$ cat src/rtl/a_skew_feeder_if.sv
// Host/array-side bundle for the A-operand skew feeder.
// The master side is the host write path plus the array stall line; the
// slave side is the feeder itself, which drives the skewed lanes and status.
interface a_skew_feeder_if #(
   parameter int BITS_AB = 8,
   parameter int DIM     = 8
);
   localparam int RW = (DIM > 1) ? $clog2(DIM) : 1;

   logic                   load;
   logic [RW-1:0]          load_row;
   logic [BITS_AB*DIM-1:0] row_in;
   logic                   start;
   logic                   stall;
   logic [BITS_AB*DIM-1:0] a_out;
   logic                   a_valid;
   logic                   busy;
   logic                   done;
   logic                   load_err;

   modport master (
      output load, load_row, row_in, start, stall,
      input  a_out, a_valid, busy, done, load_err
   );

   modport slave (
      input  load, load_row, row_in, start, stall,
      output a_out, a_valid, busy, done, load_err
   );
endinterface

$ cat src/rtl/a_skew_feeder.sv
// A-operand skew feeder for the systolic array.
// Holds one DIM x DIM tile written row by row, then on start emits one
// anti-diagonal per beat so lane i sees row i delayed by i cycles.
// All outputs are registered; the array can freeze the stream with stall.
module a_skew_feeder #(
   parameter int BITS_AB = 8,
   parameter int DIM     = 8
) (
   input  logic             clk,
   input  logic             rst_n,
   a_skew_feeder_if.slave   bus
);
   localparam int W  = BITS_AB * DIM;
   localparam int CW = $clog2(2 * DIM);
   localparam logic [CW-1:0] LAST_BEAT = CW'(2 * DIM - 2);

   typedef enum logic [1:0] {
      ST_IDLE   = 2'd0,
      ST_STREAM = 2'd1,
      ST_DONE   = 2'd2
   } state_e;

   state_e          state_q;
   logic [CW-1:0]   t_q;
   logic [W-1:0]    tile_q [DIM];
   logic [W-1:0]    a_out_q;
   logic            a_valid_q;
   logic            busy_q;
   logic            done_q;
   logic            load_err_q;
   logic [W-1:0]    beat_d;

   // Beat t: lane i carries tile[i][t-i] where that column exists, else zero.
   always_comb begin
      beat_d = '0;
      for (int i = 0; i < DIM; i++) begin
         for (int c = 0; c < DIM; c++) begin
            beat_d[i*BITS_AB +: BITS_AB] = beat_d[i*BITS_AB +: BITS_AB]
               | ((t_q == CW'(i + c)) ? tile_q[i][c*BITS_AB +: BITS_AB]
                                       : {BITS_AB{1'b0}});
         end
      end
   end

   // Control FSM with tile storage and registered outputs.
   always_ff @(posedge clk or negedge rst_n) begin
      if (!rst_n) begin
         state_q    <= ST_IDLE;
         t_q        <= '0;
         a_out_q    <= '0;
         a_valid_q  <= 1'b0;
         busy_q     <= 1'b0;
         done_q     <= 1'b0;
         load_err_q <= 1'b0;
         for (int r = 0; r < DIM; r++) begin
            tile_q[r] <= '0;
         end
      end else begin
         case (state_q)
            ST_IDLE: begin
               a_valid_q <= 1'b0;
               done_q    <= 1'b0;
               a_out_q   <= '0;
               t_q       <= '0;
               // A write wins over start in the same cycle.
               if (bus.load) begin
                  tile_q[bus.load_row] <= bus.row_in;
                  busy_q               <= 1'b0;
               end else if (bus.start) begin
                  state_q    <= ST_STREAM;
                  busy_q     <= 1'b1;
                  load_err_q <= 1'b0;
               end else begin
                  busy_q <= 1'b0;
               end
            end

            ST_STREAM: begin
               busy_q <= 1'b1;
               done_q <= 1'b0;
               if (bus.load) begin
                  load_err_q <= 1'b1;
               end
               if (bus.stall) begin
                  // Hold lanes, suppress this beat, keep the beat index.
                  a_valid_q <= 1'b0;
               end else begin
                  a_out_q   <= beat_d;
                  a_valid_q <= 1'b1;
                  t_q       <= t_q + CW'(1);
                  if (t_q == LAST_BEAT) begin
                     state_q <= ST_DONE;
                  end
               end
            end

            ST_DONE: begin
               // Completion cycle: lanes cleared, done pulses, busy still high.
               a_out_q   <= '0;
               a_valid_q <= 1'b0;
               done_q    <= 1'b1;
               busy_q    <= 1'b1;
               t_q       <= '0;
               state_q   <= ST_IDLE;
               if (bus.load) begin
                  load_err_q <= 1'b1;
               end
            end

            default: begin
               state_q   <= ST_IDLE;
               t_q       <= '0;
               a_out_q   <= '0;
               a_valid_q <= 1'b0;
               busy_q    <= 1'b0;
               done_q    <= 1'b0;
            end
         endcase
      end
   end

   assign bus.a_out    = a_out_q;
   assign bus.a_valid  = a_valid_q;
   assign bus.busy     = busy_q;
   assign bus.done     = done_q;
   assign bus.load_err = load_err_q;

endmodule

$ cat src/flat_wrapper.sv
// flat-port wrapper written by rule: the top's interface ports become plain ports
module a_skew_feeder_flat 
#(
   parameter int BITS_AB = 8,
   parameter int DIM     = 8
)
  (clk, rst_n, bus_load, bus_load_row, bus_row_in, bus_start, bus_stall, bus_a_out, bus_a_valid, bus_busy, bus_done, bus_load_err);
  a_skew_feeder_if #(.BITS_AB(BITS_AB), .DIM(DIM)) bus_i ();
  input  logic clk;
  input  logic rst_n;
  input wire logic [$bits(bus_i.load)-1:0] bus_load;
  input wire logic [$bits(bus_i.load_row)-1:0] bus_load_row;
  input wire logic [$bits(bus_i.row_in)-1:0] bus_row_in;
  input wire logic [$bits(bus_i.start)-1:0] bus_start;
  input wire logic [$bits(bus_i.stall)-1:0] bus_stall;
  output wire logic [$bits(bus_i.a_out)-1:0] bus_a_out;
  output wire logic [$bits(bus_i.a_valid)-1:0] bus_a_valid;
  output wire logic [$bits(bus_i.busy)-1:0] bus_busy;
  output wire logic [$bits(bus_i.done)-1:0] bus_done;
  output wire logic [$bits(bus_i.load_err)-1:0] bus_load_err;
  assign bus_i.load = bus_load;
  assign bus_i.load_row = bus_load_row;
  assign bus_i.row_in = bus_row_in;
  assign bus_i.start = bus_start;
  assign bus_i.stall = bus_stall;
  assign bus_a_out = bus_i.a_out;
  assign bus_a_valid = bus_i.a_valid;
  assign bus_busy = bus_i.busy;
  assign bus_done = bus_i.done;
  assign bus_load_err = bus_i.load_err;
  a_skew_feeder #(.BITS_AB(BITS_AB), .DIM(DIM)) u_core (.clk(clk), .rst_n(rst_n), .bus(bus_i));
endmodule
$ cat config.mk
export PLATFORM = ihp-sg13g2
export DESIGN_NAME = a_skew_feeder_flat
export DESIGN_NICKNAME = d
export VERILOG_FILES = /design/src/rtl/a_skew_feeder_if.sv /design/src/rtl/a_skew_feeder.sv /design/src/flat_wrapper.sv
export SDC_FILE = /design/constraint.sdc
export NUM_CORES = 1
export LEC_CHECK = 0
export ABC_AREA = 1
export BUFFER_PORTS_ARGS = -buffer_cell sg13g2_buf_2
export CORE_AREA = 30 30 344 347
export DETAILED_ROUTE_END_ITERATION = 6
export DIE_AREA = 0 0 374 377
export PLACE_DENSITY = 0.85
export SLEW_MARGIN = 20
export SYNTH_ARGS = -nofsm -noshare
export SYNTH_HDL_FRONTEND = slang
export SYNTH_SLANG_ARGS = --single-unit
$ cat constraint.sdc
create_clock -name clk -period 1.1 [get_ports clk]
set_input_delay 0.055 -clock clk [delete_from_list [all_inputs] [get_ports clk]]
set_output_delay 0.055 -clock clk [all_outputs]
set_load 0.02 [all_outputs]
# Word level (Yosys, flattened, before mapping)
# Index checks and enable logic that the tools add are counted.
[op_classes]
addsub = 1
order_cmp = 2
n_eq_ne = 21
n_mux = 86
n_bitwise = 57
n_reduce_logical = 8
[ops]
columns = ["cell", "count"]
rows = [
  ["$bwmux W512", 1],
  ["$mux W8", 64],
  ["$or A8 B8 Y8", 56],
  ["$demux W64 S3", 1],
  ["$mux W64", 3],
  ["$eq A4 B4 Y1 const B", 7],
  ["$eq A4 B3 Y1 const B", 4],
  ["$eq A4 B2 Y1 const B", 2],
  ["$mux W1", 8],
  ["$mux W2", 4],
  ["$mux W4", 2],
  ["$reduce_and A4 Y1", 2],
  ["$ne A2 B2 Y1 const B", 3],
  ["$add A4 B1 Y4 const B", 1],
  ["$eq A4 B1 Y1 const B", 1],
  ["$ge A4 B4 Y1 const B", 1],
  ["$logic_not A4 Y1", 1],
  ["$lt A4 B1 Y1 const B", 1],
  ["$ne A2 B1 Y1 const B", 2],
  ["$not A3 Y4", 1],
  ["$pmux W1 S2", 2],
  ["$pmux W2 S2", 1],
  ["$eq A2 B1 Y1 const B", 1],
  ["$eq A2 B2 Y1 const B", 1],
  ["other kinds (5)", 5],
]
[totals]
reg_bits = 586
inputBits = 72
output_inout_bits = 68
word_cells = 190

# Longest topological paths before layout
# Gate-level depths: netlist of run 1.
[depth]
word_depth = 11
ltp_mapped = 12
mapped_depth_nobuf = 9

# Worst setup path before layout of run 1
# OpenSTA, ideal clock, no wires.
[synth_timing]
path_kind = "register -> register"
from = "register u_core.t_q[1]"
to = "register u_core.a_out_q[56] (netlist: u_core.bus.a_out[56])"
setup_time_ns = 0.117
arrival_ns = 0.923
required_time_ns = 0.983
path_slack_ns = 0.061
path_stages_with_launch = 12
path_buffers = 3
period_less_slack_ns = 1.039
path_cell_list = "dfrbpq_1 > buf_16 > nand2_2 > nor2_2 > buf_16 > buf_16 > nand2_2 > nand2_2 > nor2_2 > nand2_2 > nand2_2 > nand2_2"
[synth_via]
elab_chain_cells = 11
elab_cells_between_ends = 25
cone_classes = "eq/ne: 8; mux: 10; bitwise: 7"
[synth_lines]
columns = ["item", "line", "source"]
rows = [
  ["start: declaration", "a_skew_feeder.sv:24", "logic [CW-1:0] t_q;"],
  ["start signal: assignment", "a_skew_feeder.sv:90", "t_q <= t_q + CW'(1);"],
  ["$eq A4 B3 Y1 or $eq A4 B4 Y1 (tied branches)", "a_skew_feeder.sv:39", "| ((t_q == CW'(i + c)) ? tile_q[i][c*BITS_AB +: BITS_AB]"],
  ["$mux W8", "a_skew_feeder.sv:39", ""],
  ["$or A8 B8 Y8 (6 in a row)", "a_skew_feeder.sv:39", ""],
  ["$or A8 B8 Y8 (*)", "a_skew_feeder.sv:39", ""],
  ["$mux W64 (*)", "a_skew_feeder.sv:84", "if (bus.stall) begin"],
  ["$mux W64 (*)", "a_skew_feeder.sv:59", "case (state_q)"],
  ["end signal: assignment", "a_skew_feeder.sv:88", "a_out_q <= beat_d;"],
  ["end: declaration", "a_skew_feeder.sv:26", "logic [W-1:0] a_out_q;"],
]
# Every way passes the cells marked *; elsewhere a longest branch is shown, timed or not. The select of a mux whose other input is x is not followed.
# A chain may end at the register's enable or synchronous reset.

# Worst setup path in the final report of run 1
[layout_timing]
from = "register u_core.state_q[1]"
to = "register u_core.tile_q[90] (netlist name)"
[layout_via]
elab_chain_cells = 2
[layout_lines]
columns = ["item", "line", "source"]
rows = [
  ["start: declaration", "a_skew_feeder.sv:23", "state_e state_q;"],
  ["start signal: assignment", "a_skew_feeder.sv:48", "state_q <= ST_IDLE;"],
  ["start signal: assignment", "a_skew_feeder.sv:70", "state_q <= ST_STREAM;"],
  ["start signal: assignment", "a_skew_feeder.sv:92", "state_q <= ST_DONE;"],
  ["$logic_not A2 Y1", "a_skew_feeder.sv:59", ""],
  ["$reduce_and A2 Y1 (no source line)", "-", ""],
  ["end signal: indexed assignment", "a_skew_feeder.sv:67", "tile_q[bus.load_row] <= bus.row_in;"],
  ["end: declaration", "a_skew_feeder.sv:25", "logic [W-1:0] tile_q [DIM];"],
]
# No other way between the ends.

==> results of run 1 <==
[critical path, delay by kind of cell (launching register included)]
kind / cells / cell delay (ns)
simple gates: 3 / 0.30
flops: 1 / 0.19
compound gates: 1 / 0.25
buf+inv: 6 / 0.56
[what timing repair did]
| action | in CTS | in global routing |
|---|---|---|
| endpoints found under the hold margin | 2 | 0 |
| setup buffers | 93 | 67 |
| pin swaps | 141 | 75 |
| hold buffers | 3 | 0 |
| endpoints found under the setup margin | 552 | 584 |
| resized for setup | 507 | 282 |
[path summary, 6_finish.rpt]
check,from,to,slack [ns],cells past startpoint
setup reg to reg,u_core.state_q[1],u_core.tile_q[90],-0.42,10
setup / recovery,u_core.state_q[1],u_core.tile_q[90],-0.42,10
hold reg to reg,u_core.tile_q[455],u_core.tile_q[455],0.29,2
hold / removal,bus_row_in[55],u_core.tile_q[439],0.11,3
max in group asynchronous,rst_n,u_core.tile_q[231],0.18,6
min in group asynchronous,rst_n,u_core.tile_q[373],0.14,2
[cells by family (layout without fill, tap and decap cells)]
kind of cell,after synthesis,count (layout)
flip-flops,586,586
buffers and inverters,320,1098
AO/OA/AOI/OAI,519,519
AND/OR/NAND/NOR,1707,1707
multiplexers,1,1
[power by group through the flow]
stage          logic [mW]  registers [mW]  clock network, mW
2_1_floorplan        9.85            39.6                  0
3_3_place_gp         16.3            39.9                  0
3_5_place_dp         17.0            40.0                  0
4_1_cts              22.5            40.0               19.3
5_1_grt              27.4            41.1               20.7
6_report             26.8            41.0               20.4
[per-layer routing]
metal	global-route usage	vias to the layer above	wire, µm
Metal5	0.00253	-	4130
Metal4	0.0554	424	48100
Metal3	0.226	4526	74700
Metal2	0.373	15100	80400
Metal1	-	12300	-
[through the flow]
step	TNS, ns	worst slack [ns]
floorplan	0	0.0606
global placement	-21.61	-0.117
detailed placement	-40.78	-0.472
CTS	-44.15	-0.160
global route	-150.49	-0.430
finish	-115.67	-0.424
[state kept, by name, indices dropped and copies added, names as in the netlist]
register,count
u_core.tile_q,512
u_core.bus.a_out,64
u_core.t_q,4
u_core.state_q,2
u_core.bus.a_valid,1
u_core.bus.busy,1
u_core.bus.done,1
u_core.bus.load_err,1
[layout make-up]
type | instances | area (µm²)
clock buffer | 98 | 4450
fill | 3391 | 27800
inverter | 77 | 468
multi-input combinational | 2227 | 19800
sequential | 586 | 28700
timing repair buffer | 923 | 17100
[layout by cell type, fill, tap and decap left out]
master and n:
buf_4 67, or3_1 1, buf_8 239, inv_8 1, a21oi_1 2, inv_4 6, buf_2 258, nor2b_1 3
a21oi_2 2, nand2_2 427, dlygate4sd3_1 3, nor2_1 29, nand2_1 727, dfrbpq_2 6, dfrbpq_1 580, mux2_1 1
nor2_2 119, a22oi_1 1, buf_1 211, buf_16 243, o21ai_1 514, inv_1 68, inv_2 2, nand3_1 401
==> metrics.yaml, run 1 <==
first_iter_violations: 4745
port_buffers: 139
synth_compound_area_frac: 0.0879
track_usage: 0.160
cp_common_cell: "buf_8"
core.rowCount: 83
drv_fanout: 1
syn-cell-area_mm2: 0.0536
worstMarginPinSlew_ns: 0.545
io_pins: 140
yosysSeqAreaShare: 0.536
path_class: "reg -> reg"
synth_nets: 3205
dp_cells: 3667
min_period_ns: 1.52
power_density_mw_per_mm2: 1250
gr-total-overflow: 0
synth.area.top_cells: "dfrbpq_1 54%, nand2_1 12%, o21ai_1 8.7%"
postLayoutSetupSlackWorst_ns: -0.424
stdcell_count: 3911
ys_ff_latch: 586
status: "finished with violations"
diodes: 0
cts_root_buffer: "buf_16"
leakagePower_nw: 2640
fin_nets: 3978
num_tap_cells: 0
htree_levels: 4
grt_max_degree: 17
fmax_mhz: 656
clk_pin_slew_ns: 0.03
avgSynthCellArea_um2: 17.1
synth_area_leader_cell: "dfrbpq_1"
max_stage_delay_ns: 0.25
critPathArrivalTime_ns: 1.66
gp_congestion: 0.533
p_seq_frac: 0.465
syn_to_final_growth_pct: 31.7
finalClockSkew_ns: 0.0143
period_share: 1.39
violations: "fanout limit, setup timing"
maxSlewViolCount: 0
syn_inst: 3133
p_clk_frac: 0.231
coreArea_mm2: 0.0983
synth_comb_area_leader: "simple AND/OR/NAND/NOR gates"
cts_buffers: 91
cts_sinks: 586
critPathSlowestCell: "o21ai_1"
setup_viol: 582
hpwl_mm: 102
end_kind: "flop"
synth_most_common_cell: "nand2_1"
holdWs_ns: 0.110
synth_ff_type: "dfrbpq_1"
yosys_warnings: 1
slew_headroom: 0.783
routed_via_density: 8.28
clockBufferDepth: 3
rsz0062_at_grt: "yes"
clk_latency_ns: 0.34
grt_pass1_vias: 28200
start_util: 0.545
final_core_utilization: 0.718
grt_pass1_wl_mm: 250
critical_path.startpoint_type: "flop"
comb_power_share: 0.304
wire_per_inst_um: 53.0
p_sw_mw: 25.0
netlist.area_leader.share: 0.536
synth_cell_types: 19
drtAntennaViolNets: 0
peakVddDrop_v: 0.0253
dr.pass1.iters: 6
routed_wirelength_mm: 207
maxCapViolations: 0
drc: 0
grt_antenna_before_repair: 0
total_power_mw: 88.2
die-height_um: 377
muxShareOfSynthArea: 0.000338
cts_tree: "done"
vias: 32400
fin_area_mm2: 0.0706
die_x_um: 374
hold_path_class: "in -> reg"
drive_gt1_frac: 0.350
synthXorXnorAreaFrac: 0
place_area_mm2: 0.0579
path_max_fanout: 8
yosys.area_share.simple: 0.266
p_int_mw: 63.2
synthTopCellsByCount: "905 x nand2_1, 586 x dfrbpq_1, 514 x o21ai_1"
crit_required_ns: 1.24
worstPathCellList: "inv_4 -> nand2_2 -> nor2_2 -> buf_8 -> buf_1 -> nand3_1 -> buf_8 -> buf_16 -> buf_8 -> o21ai_1"
dieArea_mm2: 0.141
power.share.switching: 0.283
hold_viol: 0
Note: power is estimated with default switching activity, not from simulation.
==> run 2, diff against run 1 <==
- PLACE_DENSITY: 0.85 -> not set
- PLACE_DENSITY_LB_ADDON: not set -> 0.08
==> run 2 against run 1 <==
Effect of this change: the flow still finishes with violations (fanout limit, setup timing); count of clock-buffer cells in the layout unchanged; utilization up 2.8 points; hold slack worse by 0.027 ns; critical path type unchanged.
==> metrics.yaml, run 2 (same netlist as run 1, synthesis figures left out) <==
path_class: "reg -> reg"
track_usage: 0.132  # -0.0279
regMostFlops: "u_core.tile_q"
min_period_ns: 1.27  # -0.256 ns
dr_wl_metal4_mm: 9.37  # -81%
hold_path_class: "in -> reg"
htree_levels: 4  # unchanged
wl_metal2_mm: 74.5  # -7.3%
grt_pass1_wl_mm: 209  # -17%
fillers: 3828  # +13%
start_util: 0.545  # unchanged
finalClockSkew_ns: 0.00571  # -0.00861 ns
gr-total-overflow: 0  # unchanged
first_iter_violations: 1927  # -59%
grt_max_degree: 17  # unchanged
maxCapViolations: 0  # unchanged
drtAntennaViolNets: 0  # unchanged
final_common_cell: "nand2_1"
clockBufferDepth: 3  # unchanged
hold_viol: 0  # unchanged
r2r_setup_slack_ns: -0.17  # +0.26 ns
clk_pin_slew_ns: 0.03  # about the same
crit_family: "buffers and inverters"
drc: 0  # unchanged
power_density_mw_per_mm2: 1130  # -9.4%
stdcell_count: 3896  # -0.38%
fin_area_mm2: 0.0734  # +4.0%
fin_nets: 3963  # -0.38%
rsz0062_at_grt: "yes"
tns_ns: -38.47  # +77.20 ns
worstMarginPinSlew_ns: 0.433  # -0.112 ns
place_area_mm2: 0.0584  # +0.85%
drv_fanout: 1  # unchanged
vias: 26300  # -19%
peakVddDrop_v: 0.0331  # +31%
syn_to_final_growth_pct: 36.9
clk_latency_ns: 0.34  # about the same
slew_headroom: 0.827  # +0.0448
power.share.switching: 0.250  # -0.0332
cts_root_buffer: "buf_16"
port_buffers: 139  # unchanged
gp_congestion: 0.511  # -4.3%
path_max_fanout: 8  # unchanged
p_int_mw: 62.3  # -1.4%
wl_metal3_mm: 66.3  # -11%
grt_pass1_vias: 25300  # -11%
wire_per_inst_um: 38.6  # -27%
die_x_um: 374  # unchanged
postLayoutSetupSlackWorst_ns: -0.168  # +0.256 ns
fmax_mhz: 788  # +20%
p_clk_frac: 0.236  # +0.005
final_core_utilization: 0.746  # +0.0284
period_share: 1.15  # -0.232
critPathArrivalTime_ns: 1.49  # -0.17 ns
crit_required_ns: 1.32  # +0.08 ns
comb_power_share: 0.279  # -0.025
worstPathCellList: "buf_2 -> nor2_2 -> buf_8 -> buf_1 -> buf_8 -> buf_8 -> nand3_1 -> nand2_2 -> nor2_2 -> nand2_2 -> nand2_2 -> nand2_1"
violations: "fanout limit, setup timing"
cts_buffers: 91  # unchanged
dr.pass1.iters: 7  # +1
cts_tree: "done"
coreArea_mm2: 0.0983  # unchanged
maxSlewViolCount: 0  # unchanged
layout_common_cells: "655 x nand2_1, 580 x dfrbpq_1, 514 x o21ai_1"
dp_cells: 3675  # +0.22%
num_tap_cells: 0  # unchanged
critPathSlowestCell: "dfrbpq_2"
leakagePower_nw: 2410  # -8.5%
setup_viol: 546  # -6.2%
status: "finished with violations"
core.rowCount: 83  # unchanged
diodes: 0  # unchanged
end_kind: "flop"
post-place-ws_ns: -0.270  # +0.202 ns
die-height_um: 377  # unchanged
critical_path.startpoint_type: "flop"
hpwl_mm: 107  # +4.0%
p_sw_mw: 20.7  # -17%
cts_sinks: 586  # unchanged
max_stage_delay_ns: 0.22  # -0.03 ns
dieArea_mm2: 0.141  # unchanged
grt_antenna_before_repair: 0  # unchanged
io_pins: 140  # unchanged
routed_wirelength_mm: 150  # -27%
drive_gt1_frac: 0.364  # +0.0139
p_seq_frac: 0.486  # +0.021
crit_buf_inv: 5  # -1
largest_register_ffs: 512  # unchanged
routed_via_density: 6.74  # -19%
-- run 2: through the flow --
stage                     total power, mW  hold slack, ns
after floorplan                      49.5           0.152
after global placement               57.0           0.259
after detailed placement             57.4           0.262
after CTS                            80.3         0.00929
after global routing                 85.4          0.0555
final                                83.0          0.0826
-- run 2: cell type report --
type / count / area (µm²) / area share
Sequential cell: 586 / 28700 / 0.391
Multi-Input combinational cell: 2227 / 20000 / 0.273
Timing Repair Buffer: 908 / 19700 / 0.269
Clock buffer: 98 / 4450 / 0.0606
Inverter: 77 / 472 / 0.00643
-- run 2: worst paths after layout --
| check | from | to | depth (start not counted) |
|---|---|---|---|
| max | u_core.t_q[3] | u_core.bus.a_out[29] | 12 |
| min | bus_load | u_core.bus.load_err | 5 |
| max reg2reg | u_core.t_q[3] | u_core.bus.a_out[29] | 12 |
| min reg2reg | u_core.tile_q[246] | u_core.tile_q[246] | 2 |
| max in group asynchronous | rst_n | u_core.tile_q[276] | 6 |
| min in group asynchronous | rst_n | u_core.tile_q[176] | 2 |
-- run 2: power by group through the flow --
stage | logic [mW] | clock network (mW) | registers (mW)
2_1_floorplan | 9.85 | 0 | 39.6
3_3_place_gp | 17.0 | 0 | 40.0
3_5_place_dp | 17.3 | 0 | 40.1
4_1_cts | 20.8 | 19.5 | 40.0
5_1_grt | 24.5 | 20.2 | 40.7
6_report | 23.1 | 19.6 | 40.3
-- run 2: tightest hold or removal path, stage by stage --
cell and delay (ns):
buf_2 0.06, inv_1 0.05, a21oi_1 0.08, nor2_1 0.09, nor2_1 0.06
-- run 2: metal layers --
metal   track usage  share of wire  up-vias
Metal1            -              -    12300
Metal2        0.316           0.50    12800
Metal4      0.00406          0.062       25
Metal5            0         0.0014        -
Metal3        0.216           0.44     1145
-- run 2: repair_timing --
item | 4_1_cts | 5_1_grt
resized for setup | 521 | 439
gates cloned | 0 | 0
pin swaps | 59 | 64
setup buffers | 71 | 61
endpoints found under the hold margin | 5 | 0
endpoints found under the setup margin | 570 | 584
hold buffers | 5 | 0
==> run 3, diff against run 2 <==
==> constraint.sdc (replaced) <==
create_clock -name clk -period 1.1 [get_ports clk]
set_input_delay 0.165 -clock clk [delete_from_list [all_inputs] [get_ports clk]]
set_output_delay 0.165 -clock clk [all_outputs]
set_load 0.02 [all_outputs]
==> run 3 against run 2 <==
Effect of this change: the flow still finishes with violations (fanout limit, setup timing); critical path depth down 3; via count decreased by 1.2%; utilization fell by 3.2 points; hold slack lost 0.0070 ns; sequential power hardly changed; die area stayed put; setup slack worse by 0.040 ns; maximum frequency fell by 3.1%; routed wire length is 2.4% lower; critical path type unchanged.
==> metrics.yaml, run 3 (same netlist as run 1, synthesis figures left out) <==
crit_required_ns: 1.30  # -0.02 ns
vias: 26000  # -1.2%
grt_pass1_wl_mm: 207  # -0.49%
clk_pin_slew_ns: 0.02  # about the same
violations: "fanout limit, setup timing"
fin_nets: 3942  # -0.53%
power.share.switching: 0.248  # -0.00153
cts_sinks: 586  # unchanged
grt_antenna_before_repair: 0  # unchanged
drv_fanout: 1  # unchanged
path_max_fanout: 8  # unchanged
core.rowCount: 83  # unchanged
path_class: "reg -> reg"
hold_viol: 0  # unchanged
holdWs_ns: 0.0756  # -0.00704 ns
cts_hold_buf: 0  # -5
r2r-end: "u_core.tile_q[162]"
drtAntennaViolNets: 0  # unchanged
hpwl_mm: 107  # +0.41%
grt_pass1_vias: 25400  # +0.45%
leakagePower_nw: 2500  # +3.4%
final_common_cell: "nand2_1"
p_clk_frac: 0.240  # +0.004
final_core_utilization: 0.714  # -0.0324
gr-total-overflow: 0  # unchanged
min_period_ns: 1.31  # +0.0402 ns
setup_viol: 563  # +3.1%
dieArea_mm2: 0.141  # unchanged
power_density_mw_per_mm2: 1160  # +2.9%
r2r_setup_slack_ns: -0.21  # -0.04 ns
cts_root_buffer: "buf_16"
clk_latency_ns: 0.35  # about the same
critPathArrivalTime_ns: 1.51  # +0.02 ns
fin_area_mm2: 0.0702  # -4.3%
critical_path.startpoint_type: "flop"
whs_endpoint: "u_core.bus.busy"
slew_headroom: 0.832  # +0.00484
first_iter_violations: 1893  # -1.8%
p_int_mw: 61.4  # -1.4%
crit_family: "buffers and inverters"
maxCapViolations: 0  # unchanged
end_kind: "flop"
largest_register_ffs: 512  # unchanged
coreArea_mm2: 0.0983  # unchanged
place_area_mm2: 0.0585  # +0.22%
reg2reg_depth: 9  # -3
postLayoutSetupSlackWorst_ns: -0.209  # -0.0402 ns
period_share: 1.19  # +0.0365
routed_wirelength_mm: 147  # -2.4%
worstReg2RegStart: "u_core.state_q[1]"
worst-path-stages: 9  # -3
gp_congestion: 0.514  # +0.61%
dr.pass1.iters: 5  # -2
io_pins: 140  # unchanged
wire_per_inst_um: 37.9  # -1.9%
diodes: 0  # unchanged
die_x_um: 374  # unchanged
fillers: 4248  # +11%
p_sw_mw: 20.3  # -2.2%
drc: 0  # unchanged
layout_common_cells: "747 x nand2_1, 580 x dfrbpq_1, 514 x o21ai_1"
syn_to_final_growth_pct: 30.9
htree_levels: 4  # unchanged
crit_buf_inv: 5  # unchanged
hold_path_class: "in -> reg"
clockBufferDepth: 3  # unchanged
critPathSlowestCell: "dfrbpq_2"
comb_power_share: 0.268  # -0.011
regMostFlops: "u_core.tile_q"
fmax_mhz: 764  # -3.1%
port_buffers: 139  # unchanged
min_path_cells: 3  # -2
worstMarginPinSlew_ns: 0.421  # -0.0121 ns
track_usage: 0.131  # -0.000752
p_seq_frac: 0.492  # +0.006
maxSlewViolCount: 0  # unchanged
rsz0062_at_grt: "yes"
cts_tree: "done"
finalClockSkew_ns: 0.0155  # +0.00983 ns
die-height_um: 377  # unchanged
cts_buffers: 91  # unchanged
routed_via_density: 6.70  # -0.61%
worstPathCellList: "inv_4 -> nand2_2 -> nor2_2 -> buf_8 -> nand3_1 -> buf_8 -> buf_4 -> buf_2 -> o21ai_1"
grt_max_degree: 17  # unchanged
num_tap_cells: 0  # unchanged
cp_common_cell: "buf_8"
drive_gt1_frac: 0.332  # -0.0321
status: "finished with violations"
max_stage_delay_ns: 0.19  # -0.03 ns
start_util: 0.545  # unchanged
hold_start: "bus_start"
peakVddDrop_v: 0.0243  # -26%
[run 3: cell count changes in the layout (fill, tap and decap cells not counted), sizes merged]
cell	before	now
buf	1001	985
dlygate4sd3	5	0
[run 3: layout make-up]
cell class / instances / area, µm² / area share
Clock buffer: 98 / 4450 / 0.0633
Inverter: 77 / 461 / 0.00657
Multi-Input combinational cell: 2227 / 19700 / 0.280
Sequential cell: 586 / 28700 / 0.409
Timing Repair Buffer: 887 / 16900 / 0.241
[run 3: layer usage]
metal,wire [µm],global-route usage,part of all wire
Metal2,72900,0.314,0.50
Metal3,65200,0.212,0.44
Metal4,8640,0.00726,0.059
Metal5,93,0,0.00063
[run 3: how the worst max path moves through the flow]
| stage | slack, ns | to | startpoint |
|---|---|---|---|
| floorplan | 0.06 | u_core.bus.a_out[56] | u_core.t_q[1] |
| global placement | -0.26 | u_core.bus.a_out[57] | u_core.t_q[3] |
| detailed placement | -0.47 | u_core.bus.a_out[15] | u_core.t_q[0] |
| CTS | -0.14 | u_core.tile_q[285] | u_core.state_q[0] |
| global route | -0.29 | u_core.tile_q[151] | u_core.state_q[1] |
| finish | -0.21 | u_core.tile_q[162] | u_core.state_q[1] |
[run 3: what timing repair did]
item                                    4_1_cts  5_1_grt
endpoints found under the setup margin      557      576
pin swaps                                   106       37
setup buffers                                70       28
resized for setup                           455      208
[run 3: per-stage QoR]
| step | total power, mW | setup TNS [ns] | instances | setup WS (ns) |
|---|---|---|---|---|
| final | 81.7 | -49.56 | 3875 | -0.209 |
| after floorplan | 49.5 | 0 | 3133 | 0.0606 |
| after detailed placement | 57.3 | -58.58 | 3686 | -0.469 |
| after CTS | 80.4 | -42.78 | 3852 | -0.139 |
| after global routing | 84.2 | -99.63 | 3875 | -0.286 |
| after global placement | 56.8 | -35.73 | 3681 | -0.257 |
[run 3: tightest hold or removal path, delay by kind of cell]
family                 cells  cell delay, ns
buffers and inverters      1            0.06
AOI/OAI and AO/OA          2            0.15
[run 3: power groups by stage]
stage | combinational, mW | sequential [mW] | clock, mW
detailed placement | 17.1 | 40.1 | 0
CTS | 20.9 | 40.0 | 19.5
floorplan | 9.85 | 39.6 | 0
global placement | 16.8 | 40.0 | 0
finish | 21.9 | 40.2 | 19.6
global route | 23.3 | 40.6 | 20.3
